===== src/rtl/mc_ctrl_fsm.sv =====
`default_nettype none
// ============================================================================
// Module   : mc_ctrl_fsm
// Purpose  : Multicycle controller FSM for the mccpu_jal datapath.
// Revision : 1.0 - initial release
// ============================================================================
module mc_ctrl_fsm #(
    parameter int ALUOP_W = 4,
    parameter int STATE_W = 4
) (
    input  logic               clk,
    input  logic               rst,
    input  logic [5:0]         Op,
    input  logic [5:0]         Funct,
    input  logic               Zero,
    output logic               PCWrite,
    output logic               IRWrite,
    output logic               IorD,
    output logic               MemWrite,
    output logic               RegWrite,
    output logic [1:0]         RegDst,
    output logic [1:0]         WDSel,
    output logic [1:0]         ALUSrcA,
    output logic [1:0]         ALUSrcB,
    output logic               EXTOp,
    output logic [1:0]         NPCOp,
    output logic [ALUOP_W-1:0] ALUOp,
    output logic               Illegal,
    output logic [STATE_W-1:0] State
);

    localparam logic [5:0] OP_RTYPE = 6'h00;
    localparam logic [5:0] OP_J     = 6'h02;
    localparam logic [5:0] OP_JAL   = 6'h03;
    localparam logic [5:0] OP_BEQ   = 6'h04;
    localparam logic [5:0] OP_ADDI  = 6'h08;
    localparam logic [5:0] OP_ADDIU = 6'h09;
    localparam logic [5:0] OP_SLTI  = 6'h0A;
    localparam logic [5:0] OP_ANDI  = 6'h0C;
    localparam logic [5:0] OP_ORI   = 6'h0D;
    localparam logic [5:0] OP_LUI   = 6'h0F;
    localparam logic [5:0] OP_LW    = 6'h23;
    localparam logic [5:0] OP_SW    = 6'h2B;

    localparam logic [5:0] F_SLL  = 6'h00;
    localparam logic [5:0] F_SRL  = 6'h02;
    localparam logic [5:0] F_JR   = 6'h08;
    localparam logic [5:0] F_ADD  = 6'h20;
    localparam logic [5:0] F_ADDU = 6'h21;
    localparam logic [5:0] F_SUB  = 6'h22;
    localparam logic [5:0] F_SUBU = 6'h23;
    localparam logic [5:0] F_AND  = 6'h24;
    localparam logic [5:0] F_OR   = 6'h25;
    localparam logic [5:0] F_NOR  = 6'h27;
    localparam logic [5:0] F_SLT  = 6'h2A;
    localparam logic [5:0] F_SLTU = 6'h2B;

    localparam logic [ALUOP_W-1:0] ALU_NOP  = ALUOP_W'(0);
    localparam logic [ALUOP_W-1:0] ALU_ADD  = ALUOP_W'(1);
    localparam logic [ALUOP_W-1:0] ALU_SUB  = ALUOP_W'(2);
    localparam logic [ALUOP_W-1:0] ALU_AND  = ALUOP_W'(3);
    localparam logic [ALUOP_W-1:0] ALU_OR   = ALUOP_W'(4);
    localparam logic [ALUOP_W-1:0] ALU_SLT  = ALUOP_W'(5);
    localparam logic [ALUOP_W-1:0] ALU_SLTU = ALUOP_W'(6);
    localparam logic [ALUOP_W-1:0] ALU_SLL  = ALUOP_W'(7);
    localparam logic [ALUOP_W-1:0] ALU_NOR  = ALUOP_W'(8);
    localparam logic [ALUOP_W-1:0] ALU_LUI  = ALUOP_W'(9);
    localparam logic [ALUOP_W-1:0] ALU_SRL  = ALUOP_W'(10);

    typedef enum logic [STATE_W-1:0] {
        S_FETCH  = STATE_W'(0),
        S_DECODE = STATE_W'(1),
        S_MEMADR = STATE_W'(2),
        S_MEMRD  = STATE_W'(3),
        S_MEMWB  = STATE_W'(4),
        S_MEMWR  = STATE_W'(5),
        S_EXE    = STATE_W'(6),
        S_RWB    = STATE_W'(7),
        S_IEXE   = STATE_W'(8),
        S_IWB    = STATE_W'(9),
        S_BRANCH = STATE_W'(10),
        S_JUMP   = STATE_W'(11),
        S_JAL    = STATE_W'(12),
        S_JR     = STATE_W'(13)
    } state_t;

    state_t state;
    state_t state_nxt;

    logic               funct_ok;
    logic               funct_shift;
    logic [ALUOP_W-1:0] funct_alu;
    logic               imm_ok;
    logic               imm_sext;
    logic [ALUOP_W-1:0] imm_alu;

    logic               pc_write;
    logic               ir_write;
    logic               iord;
    logic               mem_write;
    logic               reg_write;
    logic [1:0]         reg_dst;
    logic [1:0]         wd_sel;
    logic [1:0]         src_a;
    logic [1:0]         src_b;
    logic               ext_op;
    logic [1:0]         npc_op;
    logic [ALUOP_W-1:0] alu_op;
    logic               illegal;

    always_ff @(posedge clk or negedge rst) begin
        if (!rst) begin
            state <= S_FETCH;
        end else begin
            state <= state_nxt;
        end
    end

    // R-type function decode (jr is handled separately, it is not an ALU op)
    always_comb begin
        funct_ok    = 1'b1;
        funct_shift = 1'b0;
        funct_alu   = ALU_NOP;
        case (Funct)
            F_ADD, F_ADDU: funct_alu = ALU_ADD;
            F_SUB, F_SUBU: funct_alu = ALU_SUB;
            F_AND:         funct_alu = ALU_AND;
            F_OR:          funct_alu = ALU_OR;
            F_NOR:         funct_alu = ALU_NOR;
            F_SLT:         funct_alu = ALU_SLT;
            F_SLTU:        funct_alu = ALU_SLTU;
            F_SLL: begin
                funct_alu   = ALU_SLL;
                funct_shift = 1'b1;
            end
            F_SRL: begin
                funct_alu   = ALU_SRL;
                funct_shift = 1'b1;
            end
            default:       funct_ok = 1'b0;
        endcase
    end

    always_comb begin
        imm_ok   = 1'b1;
        imm_sext = 1'b0;
        imm_alu  = ALU_NOP;
        case (Op)
            OP_ADDI, OP_ADDIU: begin
                imm_alu  = ALU_ADD;
                imm_sext = 1'b1;
            end
            OP_SLTI: begin
                imm_alu  = ALU_SLT;
                imm_sext = 1'b1;
            end
            OP_ANDI: imm_alu = ALU_AND;
            OP_ORI:  imm_alu = ALU_OR;
            OP_LUI:  imm_alu = ALU_LUI;
            default: imm_ok  = 1'b0;
        endcase
    end

    always_comb begin
        state_nxt = S_FETCH;
        pc_write  = 1'b0;
        ir_write  = 1'b0;
        iord      = 1'b0;
        mem_write = 1'b0;
        reg_write = 1'b0;
        reg_dst   = 2'd0;
        wd_sel    = 2'd0;
        src_a     = 2'd0;
        src_b     = 2'd0;
        ext_op    = 1'b0;
        npc_op    = 2'd0;
        alu_op    = ALU_NOP;
        illegal   = 1'b0;
        case (state)
            S_FETCH: begin
                ir_write  = 1'b1;
                pc_write  = 1'b1;
                src_a     = 2'd1;
                src_b     = 2'd1;
                alu_op    = ALU_ADD;
                state_nxt = S_DECODE;
            end
            S_DECODE: begin
                // Branch target is computed speculatively into ALUOut here
                src_a  = 2'd1;
                src_b  = 2'd3;
                ext_op = 1'b1;
                alu_op = ALU_ADD;
                case (Op)
                    OP_RTYPE: begin
                        if (Funct == F_JR) begin
                            state_nxt = S_JR;
                        end else if (funct_ok) begin
                            state_nxt = S_EXE;
                        end else begin
                            illegal = 1'b1;
                        end
                    end
                    OP_LW, OP_SW: state_nxt = S_MEMADR;
                    OP_BEQ:       state_nxt = S_BRANCH;
                    OP_J:         state_nxt = S_JUMP;
                    OP_JAL:       state_nxt = S_JAL;
                    default: begin
                        if (imm_ok) begin
                            state_nxt = S_IEXE;
                        end else begin
                            illegal = 1'b1;
                        end
                    end
                endcase
            end
            S_MEMADR: begin
                src_b  = 2'd2;
                ext_op = 1'b1;
                alu_op = ALU_ADD;
                if (Op == OP_LW) begin
                    state_nxt = S_MEMRD;
                end else if (Op == OP_SW) begin
                    state_nxt = S_MEMWR;
                end
            end
            S_MEMRD: begin
                iord      = 1'b1;
                state_nxt = S_MEMWB;
            end
            S_MEMWB: begin
                reg_write = 1'b1;
                wd_sel    = 2'd1;
            end
            S_MEMWR: begin
                iord      = 1'b1;
                mem_write = 1'b1;
            end
            S_EXE: begin
                src_a     = funct_shift ? 2'd2 : 2'd0;
                alu_op    = funct_alu;
                state_nxt = S_RWB;
            end
            S_RWB: begin
                reg_write = 1'b1;
                reg_dst   = 2'd1;
            end
            S_IEXE: begin
                src_b     = 2'd2;
                ext_op    = imm_sext;
                alu_op    = imm_alu;
                state_nxt = S_IWB;
            end
            S_IWB: begin
                reg_write = 1'b1;
            end
            S_BRANCH: begin
                alu_op   = ALU_SUB;
                npc_op   = 2'd1;
                pc_write = Zero;
            end
            S_JUMP: begin
                npc_op   = 2'd2;
                pc_write = 1'b1;
            end
            S_JAL: begin
                // PC already holds PC+4, so the link value comes straight from PC
                npc_op    = 2'd2;
                pc_write  = 1'b1;
                reg_write = 1'b1;
                reg_dst   = 2'd2;
                wd_sel    = 2'd2;
            end
            S_JR: begin
                npc_op   = 2'd3;
                pc_write = 1'b1;
            end
            default: state_nxt = S_FETCH;
        endcase
    end

    // Everything is held quiet while reset is low so no partial write escapes
    assign PCWrite  = rst & pc_write;
    assign IRWrite  = rst & ir_write;
    assign IorD     = rst & iord;
    assign MemWrite = rst & mem_write;
    assign RegWrite = rst & reg_write;
    assign RegDst   = rst ? reg_dst : 2'd0;
    assign WDSel    = rst ? wd_sel  : 2'd0;
    assign ALUSrcA  = rst ? src_a   : 2'd0;
    assign ALUSrcB  = rst ? src_b   : 2'd0;
    assign EXTOp    = rst & ext_op;
    assign NPCOp    = rst ? npc_op  : 2'd0;
    assign ALUOp    = rst ? alu_op  : ALU_NOP;
    assign Illegal  = rst & illegal;
    assign State    = state;

endmodule
`default_nettype wire


===== config.mk =====
export PLATFORM = ihp-sg13g2
export DESIGN_NAME = mc_ctrl_fsm
export DESIGN_NICKNAME = d
export VERILOG_FILES = /design/src/rtl/mc_ctrl_fsm.sv
export SDC_FILE = /design/constraint.sdc
export NUM_CORES = 1
export LEC_CHECK = 0
export BUFFER_PORTS_ARGS = -buffer_cell sg13g2_buf_2
export CAP_MARGIN = 20
export CELL_PAD_IN_SITES_DETAIL_PLACEMENT = 0
export CELL_PAD_IN_SITES_GLOBAL_PLACEMENT = 2
export CORE_MARGIN = 24
export CORE_UTILIZATION = 30
export CTS_CLUSTER_SIZE = 8
export DETAILED_ROUTE_END_ITERATION = 8
export GPL_TIMING_DRIVEN = 0
export PLACE_DENSITY_LB_ADDON = 0.3
export SLEW_MARGIN = 10
export SYNTH_ARGS = -nofsm -noshare
export SYNTH_HDL_FRONTEND = slang
export SYNTH_SLANG_ARGS = --single-unit

===== constraint.sdc =====
create_clock -name clk -period 1.7 [get_ports clk]
set_input_delay 0.17 -clock clk [delete_from_list [all_inputs] [get_ports clk]]
set_output_delay 0.17 -clock clk [all_outputs]
set_load 0.1 [all_outputs]

==> results of run 1 <==
## report_power, final
group | switching (uW) | internal (uW)
Clock | 24.3 | 64.0
Combinational | 490 | 189
Sequential | 13.7 | 162
## per-stage QoR
stage / std cells / area, sq um / setup WS, ns / hold WS [ns] / total power [uW]
6_report: 213 / 2170 / 0.169 / 0.281 / 943
5_1_grt: 213 / 2170 / 0.0397 / 0.301 / 992
4_1_cts: 213 / 2170 / 0.166 / 0.281 / 949
3_5_place_dp: 210 / 2130 / 0.172 / 0.405 / 861
3_3_place_gp: 200 / 2060 / 0.294 / 0.416 / 849
2_1_floorplan: 163 / 1720 / -0.371 / 0.267 / 709
## logic make-up (layout without fill, tap and decap cells)
group	count (synthesis)	in the layout	synth area share, %
flops	4	4	11.6
xor+xnor	3	3	2.57
buf+inv	19	69	11.4
simple gates	102	102	54.4
mux	1	1	1.07
compound gates	34	34	19.0
## critical path, stage by stage
cell	delay, ns
buf_2	0.06
buf_1	0.18
nand2b_1	0.22
nor3_1	0.27
a22oi_1	0.14
o21ai_1	0.06
buf_2	0.25
## how the worst min path moves through the flow
stage	startpoint	depth (start not counted)	slack [ns]	endpoint
4_1_cts	Op[2]	4	0.28	State[2]
5_1_grt	Op[2]	4	0.30	State[2]
2_1_floorplan	rst	0	0.27	State[0]
6_report	Op[2]	4	0.28	State[2]
3_5_place_dp	State[2]	3	0.41	State[3]
3_3_place_gp	State[3]	3	0.42	State[3]
## layout make-up
cell class / instances / area share [%]
inverters: 7 / 1.75
plain buffers: 12 / 7.10
multi-input cells: 140 / 61.0
flip-flops and latches: 4 / 9.36
clock buffers: 3 / 2.01
repair buffers: 47 / 18.8
## cells in the final DEF, fill, tap and decap left out, types with 3 or more instances in the layout
cell	synthesis	layout
buf_2	2	39
nor2_1	22	22
nand3_1	9	9
nand2_1	18	18
nor2b_2	2	3
nor2b_1	12	11
buf_4	2	5
buf_8	3	3
nand2b_1	6	6
a22oi_1	6	6
and2_1	4	4
o21ai_1	17	17
a21oi_1	10	10
nor3_1	13	11
nor3_2	1	3
dfrbpq_2	0	4
buf_1	5	15
or2_1	3	3
inv_1	7	7
## routing by layer
layer   GRT usage, %  vias up  part of all wire, %
Metal3          6.75       14                   45
Metal5             0        -                    0
Metal4             0        0                 0.63
Metal1             -      662                    -
Metal2          11.2      571                   54
==> metrics.yaml, run 1 <==
worst_setup_path:
  crit_path_max_fanout: 8
  worst_r2r_startpoint: "State[0]"
  timing.critical_path.to_type: "output port"
  r2r_cells: 7
  r2r_end: "State[2]"
  data_required_time_of_the_worst_path_ns: 1.53
  setup.worst_path.start_class: "input pin"
  worstSetupEndpoint: "ALUOp[0]"
  timing.setup.critical_path_class: "in -> out"
  register_to_register_setup_slack_ns: 0.67
  cp-startpoint: "rst"
  cp.arrival_ns: 1.36
global_routing:
  antenna_found_initial: 0
  grt.overflow.total: 0
  largest_net_degree_at_the_start_of_global_routing: 9
  grt_first_pass_wirelength_mm: 7.75
  globalRouteTotalUtil_pct: 4.35
  first_global_vias: 1195
layout:
  diodes_inserted: 0
  area.sequential_sq_um: 203
  final_nets: 230
  final_layout_size_suffix_gt1_share_pct: 28.2
  largest_register_ffs: 4
  postLayoutCoreUtil_pct: 40.4
  layout-area-overhead-vs-synth_pct: 28.2
  fillers: 387
  multi_input_area_sq_um: 1320
cts:
  clock_latency_on_the_worst_skew_pair_ns: 0.15
  numCtsBuffers: 3
  clkSlewWorstSetupHoldPaths_ns: 0.03
  cts.htree.levels: 1
  clock_tree_from_tritoncts: "built"
  cts_setup_buffers: 0
  clock_tree_root_driver_cell: "buf_4"
  post_cts_resized: 0
  clkSinkCount: 4
  buffer_levels_on_the_longest_clock_path: 2
  cts.hold.buffers_added: 0
routing:
  drt_wl_total_mm: 5.08
  detail_route.wirelength.metal2_mm: 2.75
  num_vias: 1247
  detail_route.vias_per_cell: 5.85
  detailroute.wirelength.metal3_mm: 2.30
  detail_route.first_pass.iterations: 4
  number_of_design_rule_violations_left_after_detail_routing: 0
  first_iter_violations: 69
  metal4_length_um: 32
  post_drt_antenna_nets: 0
  route.detailed.wl_per_inst_um: 23.8
timing:
  final_sum_of_negative_setup_slack_ns: 0
  final.period_utilization_pct: 90.1
  final.min_clock_period_ns: 1.53
  relSlewSlack_pct: 87.8
  finalSetupViolations: 0
  worst-slew-pin-transition_ns: 0.307
  fmaxAchievable_ghz: 0.653
  timing.clock.skew_ns: 0.000717
  hold_viol_final: 0
  slew_violations: 0
  number_of_max_fanout_violations_in_the_final_report: 0
  setup_repair_after_global_routing_missed_its_margin: "no"
synth:
  synth_top_cells_by_area: "dfrbpq_1, nor2_1, o21ai_1, nand2_1, nor3_1"
  ys_ff_latch: 4
  yosysSeqAreaShare_pct: 11.6
  synth_top_cells_by_count: "nor2_1, nand2_1, o21ai_1"
  post-synth-top-area-cell: "dfrbpq_1"
  dominantRegCellSynth: "dfrbpq_1"
  yosysTopAreaCellShare_pct: 11.6
  syn_nets: 178
  synth_area_sq_um: 1690
  post_synth.cell_area_avg_sq_um: 10.4
  synth.yosys.warnings: 1
  synth.lib_cells_used.distinct: 31
  yosysMostFrequentCell: "nor2_1"
  cell_count_after_synthesis: 163
die:
  num_rows: 19
  num_io_pins: 40
  num_tap_cells: 0
  core_area_sq_um: 5380
  fp.dieW_um: 123
  die_y_um: 123
  start_util_pct: 31.5
  fp.dieArea_sq_um: 15200
placed_design:
  port-buffer-count: 37
  hpwl_after_dpl_mm: 4.33
  gpl.final_weighted_congestion: 0.529
flow_run:
  drv_cap: 0
power:
  power_per_cell_area_nw_per_um2: 434
  worst_ir_drop_vdd_mv: 1.86
  p_leak_uw: 0.206
status:
  outcome: "complete, no violations"
min_path:
  hp-class: "in -> reg"
(Power assumes the default switching activity.)
==> run 2, diff against run 1 <==
- RECOVER_POWER: not set -> 50
==> run 2 against run 1 <==
Via count is 0.96% lower. First-iteration DRC count is 10% higher. Setup slack worse by 0.031 ns. Critical path depth stayed put. Sequential power hardly changed. Sequential cell count stayed put. Sequential share of layout area is 0.19 points higher. Global-route usage stayed put. Die area stayed put. Total power is 1.6% lower. Routed wire length is 0.22% higher. Critical endpoint unchanged. Largest cell class unchanged.
==> metrics.yaml, run 2 (synthesis gave the netlist of run 1 again) <==
routing:
  detail_route.vias_per_cell: 5.80
  drt_wl_total_mm: 5.09
  route.detailed.wl_per_inst_um: 23.9
  post_drt_antenna_nets: 0
  num_vias: 1235
  number_of_design_rule_violations_left_after_detail_routing: 0
  detail_route.first_pass.iterations: 4
  first_iter_violations: 76
cts:
  cts.hold.buffers_added: 0
  numCtsBuffers: 3
  clock_tree_from_tritoncts: "built"
  cts_setup_buffers: 0
  clock_latency_on_the_worst_skew_pair_ns: 0.15
  clock_tree_root_driver_cell: "buf_4"
  buffer_levels_on_the_longest_clock_path: 2
  cts.htree.levels: 1
  post_cts_resized: 0
  clkSinkCount: 4
  clkSlewWorstSetupHoldPaths_ns: 0.03
power:
  clock_power_share_pct: 9.5
  p_leak_uw: 0.207
  power_per_cell_area_nw_per_um2: 436
  cell_internal_pwr_uw: 402
  combPwrFrac_pct: 71.7
  switchingPower_uw: 526
  worst_ir_drop_vdd_mv: 2.38
  sw_frac_of_total_pct: 56.7
  pwr-share-seq_pct: 18.9
layout:
  instances_no_fill: 213
  mostFrequentLayoutCell: "buf_2"
  layout-area-overhead-vs-synth_pct: 25.6
  final_nets: 230
  diodes_inserted: 0
  final_layout_size_suffix_gt1_share_pct: 23.0
  final_cell_mix: "buf_2, buf_1, nor2_1"
  largest_register_ffs: 4
  postLayoutCellArea_sq_um: 2130
status:
  outcome: "complete, no violations"
die:
  start_util_pct: 31.5
  fp.dieW_um: 123
  num_tap_cells: 0
  core_area_sq_um: 5380
  num_rows: 19
  num_io_pins: 40
  die_y_um: 123
  fp.dieArea_sq_um: 15200
worst_setup_path:
  setup.worst_path.start_class: "input pin"
  cp-startpoint: "rst"
  cp.arrival_ns: 1.39
  worst_r2r_startpoint: "State[0]"
  data_required_time_of_the_worst_path_ns: 1.53
  crit_path_max_fanout: 8
  timing.critical_path.to_type: "output port"
  timing.setup.critical_path_class: "in -> out"
min_path:
  holdCritStartpoint: "Op[2]"
  hp-class: "in -> reg"
global_routing:
  grtUsagemetal4_pct: 0
  first_global_vias: 1195
  globalRouteTotalUtil_pct: 4.35
  largest_net_degree_at_the_start_of_global_routing: 9
  grt_util_metal2_pct: 11.2
  antenna_found_initial: 0
  grt.overflow.total: 0
  grtUsagemetal3_pct: 6.75
  grt_first_pass_wirelength_mm: 7.75
  most_used_routing_layer: "Metal2"
timing:
  setup_repair_after_global_routing_missed_its_margin: "no"
  final.min_clock_period_ns: 1.56
  slew_violations: 0
  final_sum_of_negative_setup_slack_ns: 0
  relSlewSlack_pct: 82.8
  timing.clock.skew_ns: 0.00106
  number_of_max_fanout_violations_in_the_final_report: 0
  worst-slew-pin-transition_ns: 0.432
  finalSetupViolations: 0
  fmaxAchievable_ghz: 0.640
  setup_ws_ns: 0.138
  hold_viol_final: 0
  final.period_utilization_pct: 91.9
placed_design:
  port-buffer-count: 37
  hpwl_after_dpl_mm: 4.33
  postPlaceCellArea_sq_um: 2130
  dp_worst_setup_slack_ns: 0.172
  post-place-cells: 210
  gpl.final_weighted_congestion: 0.529
flow_run:
  drv_cap: 0
## run 2: worst max-delay path, stage by stage
cell and delay, ns:
buf_1 0.07, buf_1 0.19, nand2b_1 0.23, nor3_1 0.28, a22oi_1 0.14, o21ai_1 0.06, buf_2 0.25
## run 2: layer usage
| layer | wire length, um | vias to the layer above |
|---|---|---|
| Metal1 | - | 663 |
| Metal2 | 2760 | 564 |
| Metal3 | 2310 | 8 |
| Metal4 | 23 | 0 |
| Metal5 | 0 | - |
## run 2: power groups by stage
stage / sequential (uW) / clock, uW / combinational, uW
finish: 175 / 87.9 / 665
floorplan: 248 / 0 / 461
detailed placement: 177 / 0 / 684
global placement: 176 / 0 / 673
CTS: 176 / 88.5 / 685
global route: 177 / 92.3 / 707
## run 2: path summary, 6_finish.rpt
path | slack (ns) | endpoint | cells after the start
min | 0.28 | State[2] | 4
max in group asynchronous | 1.24 | State[0] | 2
max | 0.14 | ALUOp[0] | 7
min reg2reg | 0.42 | State[3] | 3
min in group asynchronous | 0.44 | State[3] | 2
max reg2reg | 0.67 | State[2] | 7
## run 2: cell type report
type	instances	area (sq um)
sequential	4	203
timing repair buffer	47	392
fill	392	3250
multi-input combinational	140	1310
clock buffer	3	43.5
inverter	7	38.1
buffer	12	138
## run 2: per-stage QoR
step | power [uW] | hold WS (ns) | util (%)
6_report | 928 | 0.282 | 39.6
5_1_grt | 977 | 0.301 | 39.6
4_1_cts | 949 | 0.281 | 40.4
3_5_place_dp | 861 | 0.405 | 39.6
3_3_place_gp | 849 | 0.416 | 38.2
2_1_floorplan | 709 | 0.267 | -
==> run 3, diff against run 2 <==
- CORE_ASPECT_RATIO: not set -> 1.25
==> run 3 against run 2 <==
Total power grew 1.3%. Critical path type unchanged. Fmax grew 3.3%. Register-to-register slack lost 0.03 ns.
==> metrics.yaml, run 3 (synthesis gave the netlist of run 1 again) <==
worst_setup_path:
  setup.worst_path.start_class: "input pin"
  crit_path_max_fanout: 8
  timing.critical_path.to_type: "output port"
  timing.setup.critical_path_class: "in -> out"
  data_required_time_of_the_worst_path_ns: 1.53
  cp.arrival_ns: 1.34
routing:
  route.detailed.wl_per_inst_um: 24.5
  number_of_design_rule_violations_left_after_detail_routing: 0
  detail_route.first_pass.iterations: 4
  drt_wl_total_mm: 5.23
  post_drt_antenna_nets: 0
  first_iter_violations: 58
  num_vias: 1284
  detail_route.vias_per_cell: 6.03
timing:
  final.min_clock_period_ns: 1.51
  setup_repair_after_global_routing_missed_its_margin: "no"
  hold_viol_final: 0
  finalSetupViolations: 0
  final.period_utilization_pct: 88.9
  slew_violations: 0
  number_of_max_fanout_violations_in_the_final_report: 0
  relSlewSlack_pct: 82.9
  fmaxAchievable_ghz: 0.661
  timing.clock.skew_ns: 0.00259
  worst-slew-pin-transition_ns: 0.428
layout:
  largest_register_ffs: 4
  final_cell_mix: "buf_2, buf_1, nor2_1"
  diodes_inserted: 0
  postLayoutCellArea_sq_um: 2130
  fillers: 391
  final_nets: 230
  layout-area-overhead-vs-synth_pct: 25.6
  mostFrequentLayoutCell: "buf_2"
  instances_no_fill: 213
  final_layout_size_suffix_gt1_share_pct: 23.0
cts:
  cts.htree.levels: 1
  clock_tree_root_driver_cell: "buf_4"
  clock_tree_from_tritoncts: "built"
  numCtsBuffers: 3
  clock_latency_on_the_worst_skew_pair_ns: 0.15
  post_cts_resized: 0
  cts.hold.buffers_added: 0
  buffer_levels_on_the_longest_clock_path: 2
  clkSlewWorstSetupHoldPaths_ns: 0.03
  clkSinkCount: 4
  cts_setup_buffers: 0
power:
  p_leak_uw: 0.203
  worst_ir_drop_vdd_mv: 2.49
  power_per_cell_area_nw_per_um2: 442
die:
  fp.dieW_um: 115
  start_util_pct: 31.8
  num_rows: 21
  num_io_pins: 40
  num_tap_cells: 0
  fp.dieArea_sq_um: 15200
  core_area_sq_um: 5330
  die_y_um: 132
global_routing:
  grt_first_pass_wirelength_mm: 8.12
  grt.overflow.total: 0
  globalRouteTotalUtil_pct: 4.67
  first_global_vias: 1279
  largest_net_degree_at_the_start_of_global_routing: 9
  antenna_found_initial: 0
placed_design:
  post-place-cells: 210
  hpwl_after_dpl_mm: 4.48
  gpl.final_weighted_congestion: 0.487
  postPlaceCellArea_sq_um: 2130
  port-buffer-count: 37
status:
  outcome: "complete, no violations"
min_path:
  hp-class: "in -> reg"
flow_run:
  drv_cap: 0
## run 3: power breakdown
group,internal [uW],total [uW],switching [uW]
Sequential,162,175,12.7
Clock,64.0,89.7,25.5
Combinational,176,675,500
Total,402,940,538
## run 3: stage by stage
step                setup TNS [ns]  utilization (%)  power [uW]  hold WS [ns]  setup slack, ns
floorplan                    -1.17                -         709         0.267           -0.371
global placement                 0             38.5         850         0.404            0.283
detailed placement               0             39.9         871         0.406            0.172
CTS                              0             40.7         961         0.287            0.165
global route                     0             39.9         994         0.293           0.0440
finish                           0             39.9         940         0.291            0.188
## run 3: cell type report
class                   instances  area (sq um)  area share, %
flip-flops and latches          4           203           9.55
plain buffers                  12           138           6.48
multi-input cells             140          1310           61.7
inverters                       7          38.1           1.79
clock buffers                   3          43.5           2.05
repair buffers                 47           392           18.4
## run 3: final timing paths
kind	from	endpoint	slack, ns	cells past startpoint
worst max-delay path	rst	ALUOp[0]	0.19	7
worst min-delay path	Op[2]	State[2]	0.29	4
worst max register to register	State[0]	State[2]	0.64	7
worst min register to register	State[2]	State[3]	0.41	3
max in group asynchronous	rst	State[1]	1.25	2
min in group asynchronous	rst	State[0]	0.43	2
## run 3: worst max-delay path: stages
cell and delay (ns):
buf_1 0.07, buf_1 0.19, nand2b_1 0.22, nor3_1 0.25, a22oi_1 0.13, o21ai_1 0.06, buf_2 0.25
## run 3: per-layer routing
layer | part of all wire [%] | wire (um) | global-route usage (%)
Metal2 | 54 | 2840 | 12.4
Metal3 | 42 | 2220 | 6.88
Metal5 | 0.057 | 3 | 0
Metal4 | 3.1 | 163 | 0.153
